File: config.mk
export PLATFORM = asap7
export DESIGN_NAME = des_subkey_sequencer
export DESIGN_NICKNAME = d
export VERILOG_FILES = /design/src/rtl/des_subkey_sequencer.sv
export SDC_FILE = /design/constraint.sdc
export NUM_CORES = 1
export LEC_CHECK = 0
export BUFFER_PORTS_ARGS = -buffer_cell BUFx3_ASAP7_75t_R
export CAP_MARGIN = 20
export CELL_PAD_IN_SITES_DETAIL_PLACEMENT = 0
export CELL_PAD_IN_SITES_GLOBAL_PLACEMENT = 1
export CORE_MARGIN = 1
export CORE_UTILIZATION = 30
export CORNER = BC
export DETAILED_ROUTE_END_ITERATION = 10
export PLACE_DENSITY = 0.69
export SYNTH_ARGS = -nofsm -noshare
export SYNTH_HDL_FRONTEND = slang
export SYNTH_SLANG_ARGS = --single-unit
export TNS_END_PERCENT = 30
File: constraint.sdc
# times in ps, capacitances in fF
create_clock -name clk -period 500 [get_ports clk]
set_clock_uncertainty 20 [all_clocks]
set_input_delay 100 -clock clk [delete_from_list [all_inputs] [get_ports clk]]
set_output_delay 100 -clock clk [all_outputs]
set_load 2 [all_outputs]
File: src/rtl/des_subkey_sequencer.sv
// Iterative DES key schedule: one rotating C/D pair feeds a shared PC-2 and streams
// K1..K16 (or K16..K1) one subkey per valid/ready handshake.
//
// state | meaning
// IDLE  | waiting for a key, key_ready=1
// RUN   | streaming subkeys, C/D hold the schedule point of the subkey on offer
module des_subkey_sequencer #(
  parameter bit PARITY_CHECK = 1'b1,
  parameter bit OUT_REG      = 1'b1
) (
  input  logic        clk,
  input  logic        reset,
  input  logic        key_valid,
  output logic        key_ready,
  input  logic [63:0] key,
  input  logic        decrypt,
  input  logic        abort,
  output logic        sk_valid,
  input  logic        sk_ready,
  output logic [47:0] subkey,
  output logic [3:0]  sk_round,
  output logic        sk_last,
  output logic        key_parity_err
);

  localparam int PC1 [56] = '{
    57, 49, 41, 33, 25, 17,  9,  1, 58, 50, 42, 34, 26, 18,
    10,  2, 59, 51, 43, 35, 27, 19, 11,  3, 60, 52, 44, 36,
    63, 55, 47, 39, 31, 23, 15,  7, 62, 54, 46, 38, 30, 22,
    14,  6, 61, 53, 45, 37, 29, 21, 13,  5, 28, 20, 12,  4};

  localparam int PC2 [48] = '{
    14, 17, 11, 24,  1,  5,  3, 28, 15,  6, 21, 10,
    23, 19, 12,  4, 26,  8, 16,  7, 27, 20, 13,  2,
    41, 52, 31, 37, 47, 55, 30, 40, 51, 45, 33, 48,
    44, 49, 39, 56, 34, 53, 46, 42, 50, 36, 29, 32};

  typedef enum logic {IDLE = 1'b0, RUN = 1'b1} state_t;

  state_t      state, state_nx;
  logic [55:0] cd, cd_nx;
  logic [3:0]  idx, idx_nx;
  logic        dec, dec_nx;
  logic        perr, perr_nx;
  logic [4:0]  idx_ext;

  // Vectors use DES numbering: bit 1 is the MSB.
  function automatic logic [55:0] pc1(input logic [63:0] k);
    logic [55:0] r;
    for (int i = 0; i < 56; i++) r[55-i] = k[64-PC1[i]];
    return r;
  endfunction

  function automatic logic [47:0] pc2(input logic [55:0] v);
    logic [47:0] r;
    for (int i = 0; i < 48; i++) r[47-i] = v[56-PC2[i]];
    return r;
  endfunction

  function automatic logic [55:0] rotl(input logic [55:0] v, input logic two);
    logic [27:0] c, d;
    c = v[55:28];
    d = v[27:0];
    if (two) return {c[25:0], c[27:26], d[25:0], d[27:26]};
    return {c[26:0], c[27], d[26:0], d[27]};
  endfunction

  function automatic logic [55:0] rotr(input logic [55:0] v, input logic two);
    logic [27:0] c, d;
    c = v[55:28];
    d = v[27:0];
    if (two) return {c[1:0], c[27:2], d[1:0], d[27:2]};
    return {c[0], c[27:1], d[0], d[27:1]};
  endfunction

  // Shift schedule S[n]: only rounds 1, 2, 9 and 16 shift by one.
  function automatic logic shift_two(input logic [4:0] n);
    return !(n == 5'd1 || n == 5'd2 || n == 5'd9 || n == 5'd16);
  endfunction

  function automatic logic even_byte(input logic [63:0] k);
    logic e;
    e = 1'b0;
    for (int b = 0; b < 8; b++) if (!(^k[8*b +: 8])) e = 1'b1;
    return e;
  endfunction

  assign idx_ext   = {1'b0, idx};
  assign key_ready = (state == IDLE);
  assign sk_valid  = (state == RUN);

  always_comb begin
    state_nx = state;
    cd_nx    = cd;
    idx_nx   = idx;
    dec_nx   = dec;
    perr_nx  = perr;
    case (state)
      IDLE: begin
        if (key_valid) begin
          state_nx = RUN;
          cd_nx    = decrypt ? pc1(key) : rotl(pc1(key), 1'b0);
          idx_nx   = 4'd0;
          dec_nx   = decrypt;
          perr_nx  = PARITY_CHECK ? even_byte(key) : 1'b0;
        end
      end
      RUN: begin
        if (abort || (sk_ready && idx == 4'd15)) begin
          state_nx = IDLE;
        end else if (sk_ready) begin
          idx_nx = idx + 4'd1;
          // Decrypt walks the schedule backwards, undoing S[16], S[15], ...
          cd_nx  = dec ? rotr(cd, shift_two(5'd16 - idx_ext))
                       : rotl(cd, shift_two(idx_ext + 5'd2));
        end
      end
      default: state_nx = IDLE;
    endcase
  end

  always_ff @(posedge clk) begin
    if (reset) begin
      state <= IDLE;
      cd    <= '0;
      idx   <= '0;
      dec   <= 1'b0;
      perr  <= 1'b0;
    end else begin
      state <= state_nx;
      cd    <= cd_nx;
      idx   <= idx_nx;
      dec   <= dec_nx;
      perr  <= perr_nx;
    end
  end

  assign key_parity_err = perr;

  generate
    if (OUT_REG) begin : g_oreg
      logic [47:0] subkey_q;
      logic [3:0]  round_q;
      logic        last_q;
      always_ff @(posedge clk) begin
        if (reset) begin
          subkey_q <= '0;
          round_q  <= '0;
          last_q   <= 1'b0;
        end else begin
          subkey_q <= pc2(cd_nx);
          round_q  <= dec_nx ? 4'd15 - idx_nx : idx_nx;
          last_q   <= (idx_nx == 4'd15);
        end
      end
      assign subkey   = subkey_q;
      assign sk_round = round_q;
      assign sk_last  = last_q;
    end else begin : g_comb
      assign subkey   = pc2(cd);
      assign sk_round = dec ? 4'd15 - idx : idx;
      assign sk_last  = (idx == 4'd15);
    end
  endgenerate

endmodule
==> impl_metrics.py, run 1 <==
metrics = {
    "min_path": {
        "hp-class": "register to register",
        "min_path_cells": 2,
        "min-delay-start": "cd[50]",
        "hold_end": "cd[50]",
    },
    "placed_design": {
        "place_ws_ps": 166,
        "dpl.hpwl_um": 2210,
        "port_buffers": 125,
        "dpl.cell_count": 1088,
        "place.gp.congestion": 0.544,
    },
    "timing": {
        "fmax_mhz": 3010,
        "rsz0062_at_grt": "false",
        "hold_viol": 0,
        "relSlewSlack": 0.166,
        "post-route-period-util": 0.665,
        "timing.hold.ws_ps": 36.5,
        "setup_tns_ps": 0,
        "slew_viol_final": 0,
        "setup_viol": 0,
        "worstMarginPinSlew_ps": 267,
        "fin_crit_ps": 333,
        "timing.final.ws_setup_ps": 167,
    },
    "floorplan": {
        "rows": 73,
        "io_pins": 126,
        "die_area_sq_um": 480,
        "core_sq_um": 392,
        "dieWidth_um": 21.9,
        "die_h_um": 21.9,
        "initial_core_util": 0.303,
    },
    "drt": {
        "ant_nets": 0,
        "drt_wl_total_um": 3190,
        "routedWlPerCell_um": 2.89,
        "avgViaCountPerCell": 7.85,
        "detail_route.first_pass.iterations": 4,
        "via_count": 8669,
        "drtIter0Drc": 181,
        "drcViolationCount": 0,
    },
    "logic_synthesis": {
        "syn_nets": 1021,
        "async_flop_share": 0,
        "ys_types": 27,
        "postSynthAreaPerCell_sq_um": 0.125,
        "synth_top_area_share": 0.167,
        "yosysSeqAreaShare": 0.167,
        "synthFlopType": "DFFHQNx1",
        "synthMostInstantiatedCell": "OA21x2",
        "ys_ff_latch": 68,
        "netlist_area_sq_um": 119,
        "synth.area.top_cells": "DFFHQNx1 17%, OA21x2 14%, OA31x2 10%",
        "syn_inst": 951,
        "yosys.area.top_type": "DFFHQNx1",
        "yosysWarnings": 1,
        "synthTopCellsByCount": "165 x OA21x2, 134 x BUFx2, 117 x INVx1, 68 x DFFHQNx1",
    },
    "clock_tree": {
        "cts_tree": "done",
        "h-tree-depth": 3,
        "postCtsHoldBufs": 0,
        "cts.path.max_buffers": 2,
        "post_cts_resized": 0,
        "cts.sinks": 68,
        "clockRootBuffer": "BUFx4",
        "numCtsBuffers": 9,
        "clk_pin_slew_ps": 18,
        "post-cts-setup-buffers": 0,
        "insertion_delay_ps": 48,
    },
    "worst_setup_path": {
        "r2r-start": "idx[1]",
        "worstSetupStartpointType": "register",
        "critPathArrivalTime_ps": 349,
        "r2r_end": "cd[14]",
        "crit_fanout": 56,
        "max_stage_delay_ps": 64,
        "worst_path_max_delay_cell": "DFFHQNx1",
        "required_ps": 516,
        "end_kind": "register",
        "worstRegToRegCells": 5,
        "critical_path_class": "register to register",
        "crit_chain": "OR3x1 -> OA211x2 -> OR2x2 -> OA22x2 -> OAI22x1",
        "r2r_slack_ps": 167,
    },
    "finish": {
        "nets": 1023,
        "multiInputGateArea_sq_um": 83.1,
        "finalNonFillerCells": 1104,
        "layout.area.seq_sq_um": 19.8,
        "area_growth_pct": 6.28,
        "drive_above_1_share": 0.575,
        "final.fill_count": 1926,
        "post-route-util": 0.322,
        "antenna_cells": 0,
    },
    "grt": {
        "grt.total_usage": 0.0791,
        "grt_overflow": 0,
        "grt_first_pass_wirelength_um": 4730,
        "grt_start_max_net_pins": 71,
        "grt_pass1_vias": 8015,
    },
    "power_and_ir_drop": {
        "peakVddDrop_mv": 1.91,
        "leakagePower_nw": 78.4,
        "power_density_nw_per_um2": 5690,
    },
    "run_status": {
        "status": "finished, final reports clean",
    },
    "run": {
        "maxCapViolCount": 0,
    },
}
## kinds of logic (layout without fill, tap and decap cells)
group           after synthesis  count (layout)  share of synthesized area
buf+inv                     263             270                      0.134
xor+xnor                     58              58                     0.0783
simple gates                153             153                      0.115
flops                        68              68                      0.167
compound gates              409             409                      0.505
## cell type report
| type | instances | area share |
|---|---|---|
| Multi-Input combinational cell | 620 | 0.658 |
| Sequential cell | 68 | 0.157 |
| Timing Repair Buffer | 137 | 0.0963 |
| Inverter | 117 | 0.0407 |
| Tap cell | 146 | 0.0337 |
| Clock buffer | 13 | 0.0121 |
| Clock inverter | 3 | 0.00173 |
## layer usage
| layer | wire, um | GRT usage | up-vias |
|---|---|---|---|
| M2 | 1260 | 0.180 | 4860 |
| M7 | 0 | 0 | - |
| M5 | 79 | 0.0150 | 2 |
| M1 | - | - | 3311 |
| M4 | 202 | 0.0187 | 85 |
| M3 | 1650 | 0.167 | 411 |
| M6 | 0 | 0 | 0 |
## worst max path at each step
| stage | end | cells past startpoint | start |
|---|---|---|---|
| after floorplan | cd[41] | 8 | abort |
| after global placement | cd[12] | 6 | abort |
| after detailed placement | cd[15] | 6 | abort |
| after CTS | cd[9] | 5 | idx[1] |
| after global routing | cd[9] | 5 | idx[1] |
| final | cd[14] | 5 | idx[1] |
## metrics by stage
step           instance area [sq um]  power (mW)
4_1_cts                          126       0.721
5_1_grt                          126       0.739
3_5_place_dp                     124       0.566
3_3_place_gp                     124       0.565
2_1_floorplan                    119       0.511
6_report                         126       0.718
## power by group
part / total [mW] / switching [mW] / internal [mW]
logic: 0.311 / 0.133 / 0.178
registers: 0.247 / 0.0241 / 0.223
clock network: 0.160 / 0.0824 / 0.0779
total: 0.718 / 0.240 / 0.478
## state kept, by name, indices dropped and copies added (netlist names)
name and flops:
sk_valid 1, sk_last 1, key_parity_err 1, cd 55, idx 4, sk_round 4
dec 1, subkey 1
## cell usage in the layout (no fill, tap or decap), drive strengths merged, types with 3 or more instances in the layout
cell type  synthesis  layout
OR3               13      13
OA21             165     165
INV              117     120
OA22              56      56
AND3              60      60
AO21               9       9
NOR2               6       6
AO211             49      49
AOI211             3       3
AND2               7       7
XNOR2             56      56
OAI22             56      56
BUF              146     150
DFFHQN            68      68
NAND2             60      60
OAI21             10      10
NOR3               3       3
OA31              57      57
## worst max-delay path: cells and delay by family (launching register included)
kind	cells	cell delay, ps
compound gates	3	94
flops	1	64
simple gates	2	94
Note: power is estimated with default switching activity, not from simulation.
==> run 2: changes to the inputs <==
PLACE_DENSITY = 0.71   (was 0.69)
clock period = 280 ps   (was 500 ps; I/O delays follow)
==> run 2 against run 1 <==
  * Die area unchanged
  * Power rose by 79%
  * Non-clock buffer count grew 21
  * First-iteration DRC count is 29% lower
  * Sequential cell count unchanged
  * Routed wire length grew 2.2%
  * Critical path depth rose by 1
  * Core utilization up 0.57 points
  * Sequential share of layout area decreased by 0.27 points
  * Register-to-register slack lost 140 ps
  * Count of clock-buffer cells in the layout is 1 lower
  * Maximum frequency rose by 29%
==> impl_metrics.py, run 2 (synthesis gave the netlist of run 1 again) <==
metrics = {
    "run_status": {
        "status": "finished, final reports clean",
    },
    "run": {
        "maxCapViolCount": 0,
    },
    "drt": {
        "routedWlPerCell_um": 2.90,
        "drt_wl_total_um": 3260,
        "detail_route.first_pass.iterations": 3,
        "ant_nets": 0,
        "avgViaCountPerCell": 7.91,
        "via_count": 8870,
        "drtIter0Drc": 129,
        "drcViolationCount": 0,
    },
    "placed_design": {
        "port_buffers": 125,
        "dpl.hpwl_um": 2350,
        "place_area_sq_um": 127,
        "place.gp.congestion": 0.547,
    },
    "clock_tree": {
        "clockRootBuffer": "BUFx4",
        "post-cts-setup-buffers": 0,
        "numCtsBuffers": 9,
        "insertion_delay_ps": 49,
        "post_cts_resized": 0,
        "clk_pin_slew_ps": 19,
        "cts.path.max_buffers": 2,
        "h-tree-depth": 3,
        "cts_tree": "done",
        "postCtsHoldBufs": 0,
        "cts.sinks": 68,
    },
    "finish": {
        "multiInputGateArea_sq_um": 83.1,
        "fin_area_sq_um": 128,
        "area_growth_pct": 8.16,
        "final.fill_count": 1877,
        "top_register": "cd",
        "largest_reg_flops": 55,
        "layout_common_cells": "165 x OA21x2, 146 x BUFx3, 116 x INVx1",
        "antenna_cells": 0,
        "post-route-util": 0.328,
        "layout_commonest_cell": "OA21x2",
        "nets": 1044,
        "layout.area.seq_sq_um": 19.8,
        "drive_above_1_share": 0.583,
    },
    "timing": {
        "fmax_mhz": 3880,
        "rsz0062_at_grt": "false",
        "setup_viol": 0,
        "worstMarginPinSlew_ps": 133,
        "relSlewSlack": 0.585,
        "post-route-period-util": 0.919,
        "slew_viol_final": 0,
        "hold_viol": 0,
        "setup_tns_ps": 0,
        "fin_crit_ps": 257,
    },
    "power_and_ir_drop": {
        "peakVddDrop_mv": 2.49,
        "power_density_nw_per_um2": 9990,
        "leakagePower_nw": 81.5,
    },
    "grt": {
        "use_m3": 0.173,
        "globalRoutem4Util": 0.0196,
        "grt_start_max_net_pins": 57,
        "use_m2": 0.177,
        "grt_overflow": 0,
        "grt_first_pass_wirelength_um": 4780,
        "busiest_layer": "M2",
        "grt_pass1_vias": 8128,
        "grt.total_usage": 0.0805,
    },
    "floorplan": {
        "initial_core_util": 0.303,
        "rows": 73,
        "die_area_sq_um": 480,
        "core_sq_um": 392,
        "dieWidth_um": 21.9,
        "io_pins": 126,
        "die_h_um": 21.9,
    },
    "worst_setup_path": {
        "required_ps": 296,
        "crit_fanout": 19,
        "end_kind": "register",
        "worstSetupStartpointType": "register",
        "critPathArrivalTime_ps": 273,
        "critical_path_class": "register to register",
    },
    "min_path": {
        "hp-class": "input port to register",
    },
}
-- run 2: cell types whose count changed in the layout (fill, tap and decap cells not counted) --
cell    previous run  this run
BUFx12             2         0
BUFx3            134       146
BUFx2              2         1
INVx3              3         1
BUFx24             0         1
BUFx6f             3        12
BUFx4f             0         1
-- run 2: where the power goes --
group	leakage (nW)	internal [mW]	switching [mW]	total, mW
Clock	1.32	0.139	0.143	0.282
Sequential	11.1	0.399	0.0433	0.442
Combinational	69.0	0.320	0.240	0.560
-- run 2: layer usage --
layer	vias up	wire length, um
M7	-	0
M6	0	0
M5	2	99
M4	88	227
M3	472	1680
M2	4958	1250
M1	3350	-
-- run 2: area by class of cell --
type                            count  area share
Sequential cell                    68       0.154
Inverter                          117      0.0399
Clock buffer                       12      0.0120
Clock inverter                      1    0.000567
Tap cell                          146      0.0331
Multi-Input combinational cell    620       0.647
Timing Repair Buffer              158       0.113
-- run 2: metrics by stage --
step,power (mW),worst slack [ps],std cells,hold WS (ps)
2_1_floorplan,0.912,36.8,951,33.0
3_5_place_dp,1.02,31.9,1109,37.7
5_1_grt,1.32,19.5,1122,10.5
6_report,1.28,22.6,1122,11.9
3_3_place_gp,1.02,33.2,1109,37.3
4_1_cts,1.29,26.8,1122,12.6
-- run 2: final timing paths --
check | depth (start not counted) | endpoint | slack (ps) | from
min reg2reg | 2 | cd[53] | 39 | cd[53]
min | 2 | cd[1] | 12 | reset
max | 6 | cd[19] | 23 | idx[1]
max reg2reg | 6 | cd[19] | 23 | idx[1]
-- run 2: worst max-delay path: stages, from the launching register on --
cell and delay [ps]:
DFFHQNx1 64, AND4x1 50, NOR2x2 19, BUFx3 31, AO211x2 22, OA31x2 20
OAI22x1 9
==> run 3: changes to the inputs <==
ABC_AREA = 1   (was default)
CORE_UTILIZATION = 32   (was 30)
PLACE_DENSITY = 0.75   (was 0.71)
==> run 3 against run 2 <==
  * The flow now finishes with violations (setup timing)
  * Worst setup slack got worse by 27 ps
  * Sequential cell count is the same
  * Power grew 1.2%
  * Synthesized area fell by 8.2%
  * Die area is 13% lower
  * Critical path type unchanged
  * Combinational power up 5.9%
==> impl_metrics.py, run 3 <==
metrics = {
    "worst_setup_path": {
        "r2r-start": "idx[1]",
        "crit_fanout": 75,
        "r2r_end": "cd[12]",
        "critical_path_class": "register to register",
        "end_kind": "register",
        "critPathArrivalTime_ps": 300,
        "worstRegToRegCells": 8,
        "r2r_slack_ps": -4,
        "required_ps": 296,
        "worstSetupStartpointType": "register",
    },
    "drt": {
        "drt_wl_total_um": 2710,
        "wl_m2_um": 1030,
        "drtIter0Drc": 66,
        "drcViolationCount": 0,
        "wl_m4_um": 238,
        "routedWlPerCell_um": 2.41,
        "via_count": 8097,
        "wl_m3_um": 1350,
        "ant_nets": 0,
        "avgViaCountPerCell": 7.22,
        "detail_route.first_pass.iterations": 4,
    },
    "clock_tree": {
        "cts_tree": "done",
        "post_cts_resized": 0,
        "postCtsHoldBufs": 0,
        "insertion_delay_ps": 50,
        "post-cts-setup-buffers": 0,
        "clk_pin_slew_ps": 21,
        "cts.sinks": 68,
        "h-tree-depth": 3,
        "numCtsBuffers": 9,
        "cts.path.max_buffers": 2,
        "clockRootBuffer": "BUFx4",
    },
    "floorplan": {
        "io_pins": 126,
        "dieWidth_um": 20.5,
        "rows": 68,
        "die_h_um": 20.5,
        "initial_core_util": 0.323,
        "die_area_sq_um": 419,
        "core_sq_um": 338,
    },
    "logic_synthesis": {
        "postSynthAreaPerCell_sq_um": 0.115,
        "synth_compound_area_frac": 0.484,
        "synthTopCellsByCount": "171 x AOI21x1, 170 x OAI21x1, 116 x OA21x2, 99 x BUFx2, 78 x INVx1",
        "ys_ff_latch": 68,
        "synthAdderAreaFrac": 0,
        "yosysSeqAreaShare": 0.182,
        "synth_top_area_share": 0.183,
        "synthFlopType": "DFFHQNx1",
        "async_flop_share": 0,
        "yosysWarnings": 1,
        "synth_comb_area_leader": "compound AO/OA/AOI/OAI gates",
        "synth.area.top_cells": "AOI21x1 18%, DFFHQNx1 18%, OAI21x1 18%",
        "yosys.area.top_type": "AOI21x1",
        "synth-xor-area-share": 0.0808,
        "synthMostInstantiatedCell": "AOI21x1",
        "syn_nets": 1015,
        "syn_inst": 945,
        "synthSimpleGateAreaFrac": 0.126,
        "ys_types": 24,
        "netlist_area_sq_um": 109,
    },
    "placed_design": {
        "place_area_sq_um": 117,
        "dpl.hpwl_um": 2080,
        "port_buffers": 125,
        "place.gp.congestion": 0.543,
    },
    "grt": {
        "globalRoutem4Util": 0.0240,
        "use_m2": 0.180,
        "use_m3": 0.165,
        "grt_pass1_vias": 7492,
        "grt.total_usage": 0.0795,
        "grt_first_pass_wirelength_um": 4140,
        "grt_start_max_net_pins": 76,
        "grt_overflow": 0,
        "busiest_layer": "M2",
    },
    "min_path": {
        "hold_end": "cd[48]",
        "min_path_cells": 2,
        "hp-class": "input port to register",
        "min-delay-start": "reset",
    },
    "finish": {
        "antenna_cells": 0,
        "post-route-util": 0.350,
        "fin_area_sq_um": 118,
        "layout_commonest_cell": "AOI21x1",
        "area_growth_pct": 8.41,
        "nets": 1051,
        "drive_above_1_share": 0.409,
        "top_register": "cd",
        "largest_reg_flops": 55,
        "layout_common_cells": "171 x AOI21x1, 170 x OAI21x1, 136 x BUFx3",
    },
    "timing": {
        "worstMarginPinSlew_ps": 191,
        "setup_tns_ps": -29.1,
        "setup_viol": 12,
        "rsz0062_at_grt": "false",
        "fin_crit_ps": 284,
        "slew_viol_final": 0,
        "relSlewSlack": 0.403,
        "post-route-period-util": 1.01,
        "hold_viol": 0,
        "fmax_mhz": 3520,
        "timing.hold.ws_ps": 8.58,
        "timing.final.ws_setup_ps": -4.10,
    },
    "power_and_ir_drop": {
        "peakVddDrop_mv": 3.10,
        "leakagePower_nw": 75.6,
        "power_density_nw_per_um2": 11000,
    },
    "run_status": {
        "violations": "setup timing",
        "status": "finished, violations left",
    },
    "run": {
        "maxCapViolCount": 0,
    },
}
==> run 3: worst max-delay path, stage by stage (launching register included) <==
cell	delay [ps]
DFFHQNx1	46
INVx1	16
OA21x2	22
OAI22x1	16
BUFx24	27
AND2x2	43
NOR2x1	9
OAI21x1	10
AOI21x1	10
==> run 3: per-layer routing <==
metal	vias up	part of all wire
M1	3188	-
M2	4470	0.38
M3	366	0.50
M4	73	0.088
M5	0	0.031
M6	0	0
M7	-	0
==> run 3: power by group <==
part	internal, mW	switching (mW)
clock	0.117	0.166
combinational	0.283	0.310
sequential	0.399	0.0251
==> run 3: cells by family after synthesis <==
| kind of cell | count (synthesis) |
|---|---|
| DFF | 68 |
| AOI/OAI and AO/OA | 468 |
| buffers and inverters | 201 |
| and+or+nand+nor | 153 |
| xor gates and xnor gates | 55 |
==> run 3: per-stage QoR <==
step / setup slack [ps] / cells / power (mW)
after floorplan: 62.8 / 945 / 0.935
after global placement: 43.4 / 1106 / 1.03
after detailed placement: 41.9 / 1106 / 1.03
after CTS: 38.3 / 1122 / 1.30
after global routing: 2.47 / 1122 / 1.34
final: -4.10 / 1122 / 1.30
==> run 3: how the worst max path moves through the flow <==
stage                  start  endpoint  slack (ps)  cells after the start
floorplan             idx[1]    cd[37]          63                     10
global placement    sk_ready     cd[5]          43                      7
detailed placement  sk_ready    cd[10]          42                      8
CTS                   idx[1]    cd[12]          38                      8
global route          idx[1]     cd[9]           2                      8
finish                idx[1]    cd[12]          -4                      8
==> run 3: cell type report <==
class                   instances  area, sq um
clock buffers                  10         1.15
clock inverters                 6        0.569
fillers                      1677          220
inverters                      78         3.43
multi-input cells             676         75.4
flip-flops and latches         68         19.8
well taps                     136         3.97
repair buffers                148         13.9
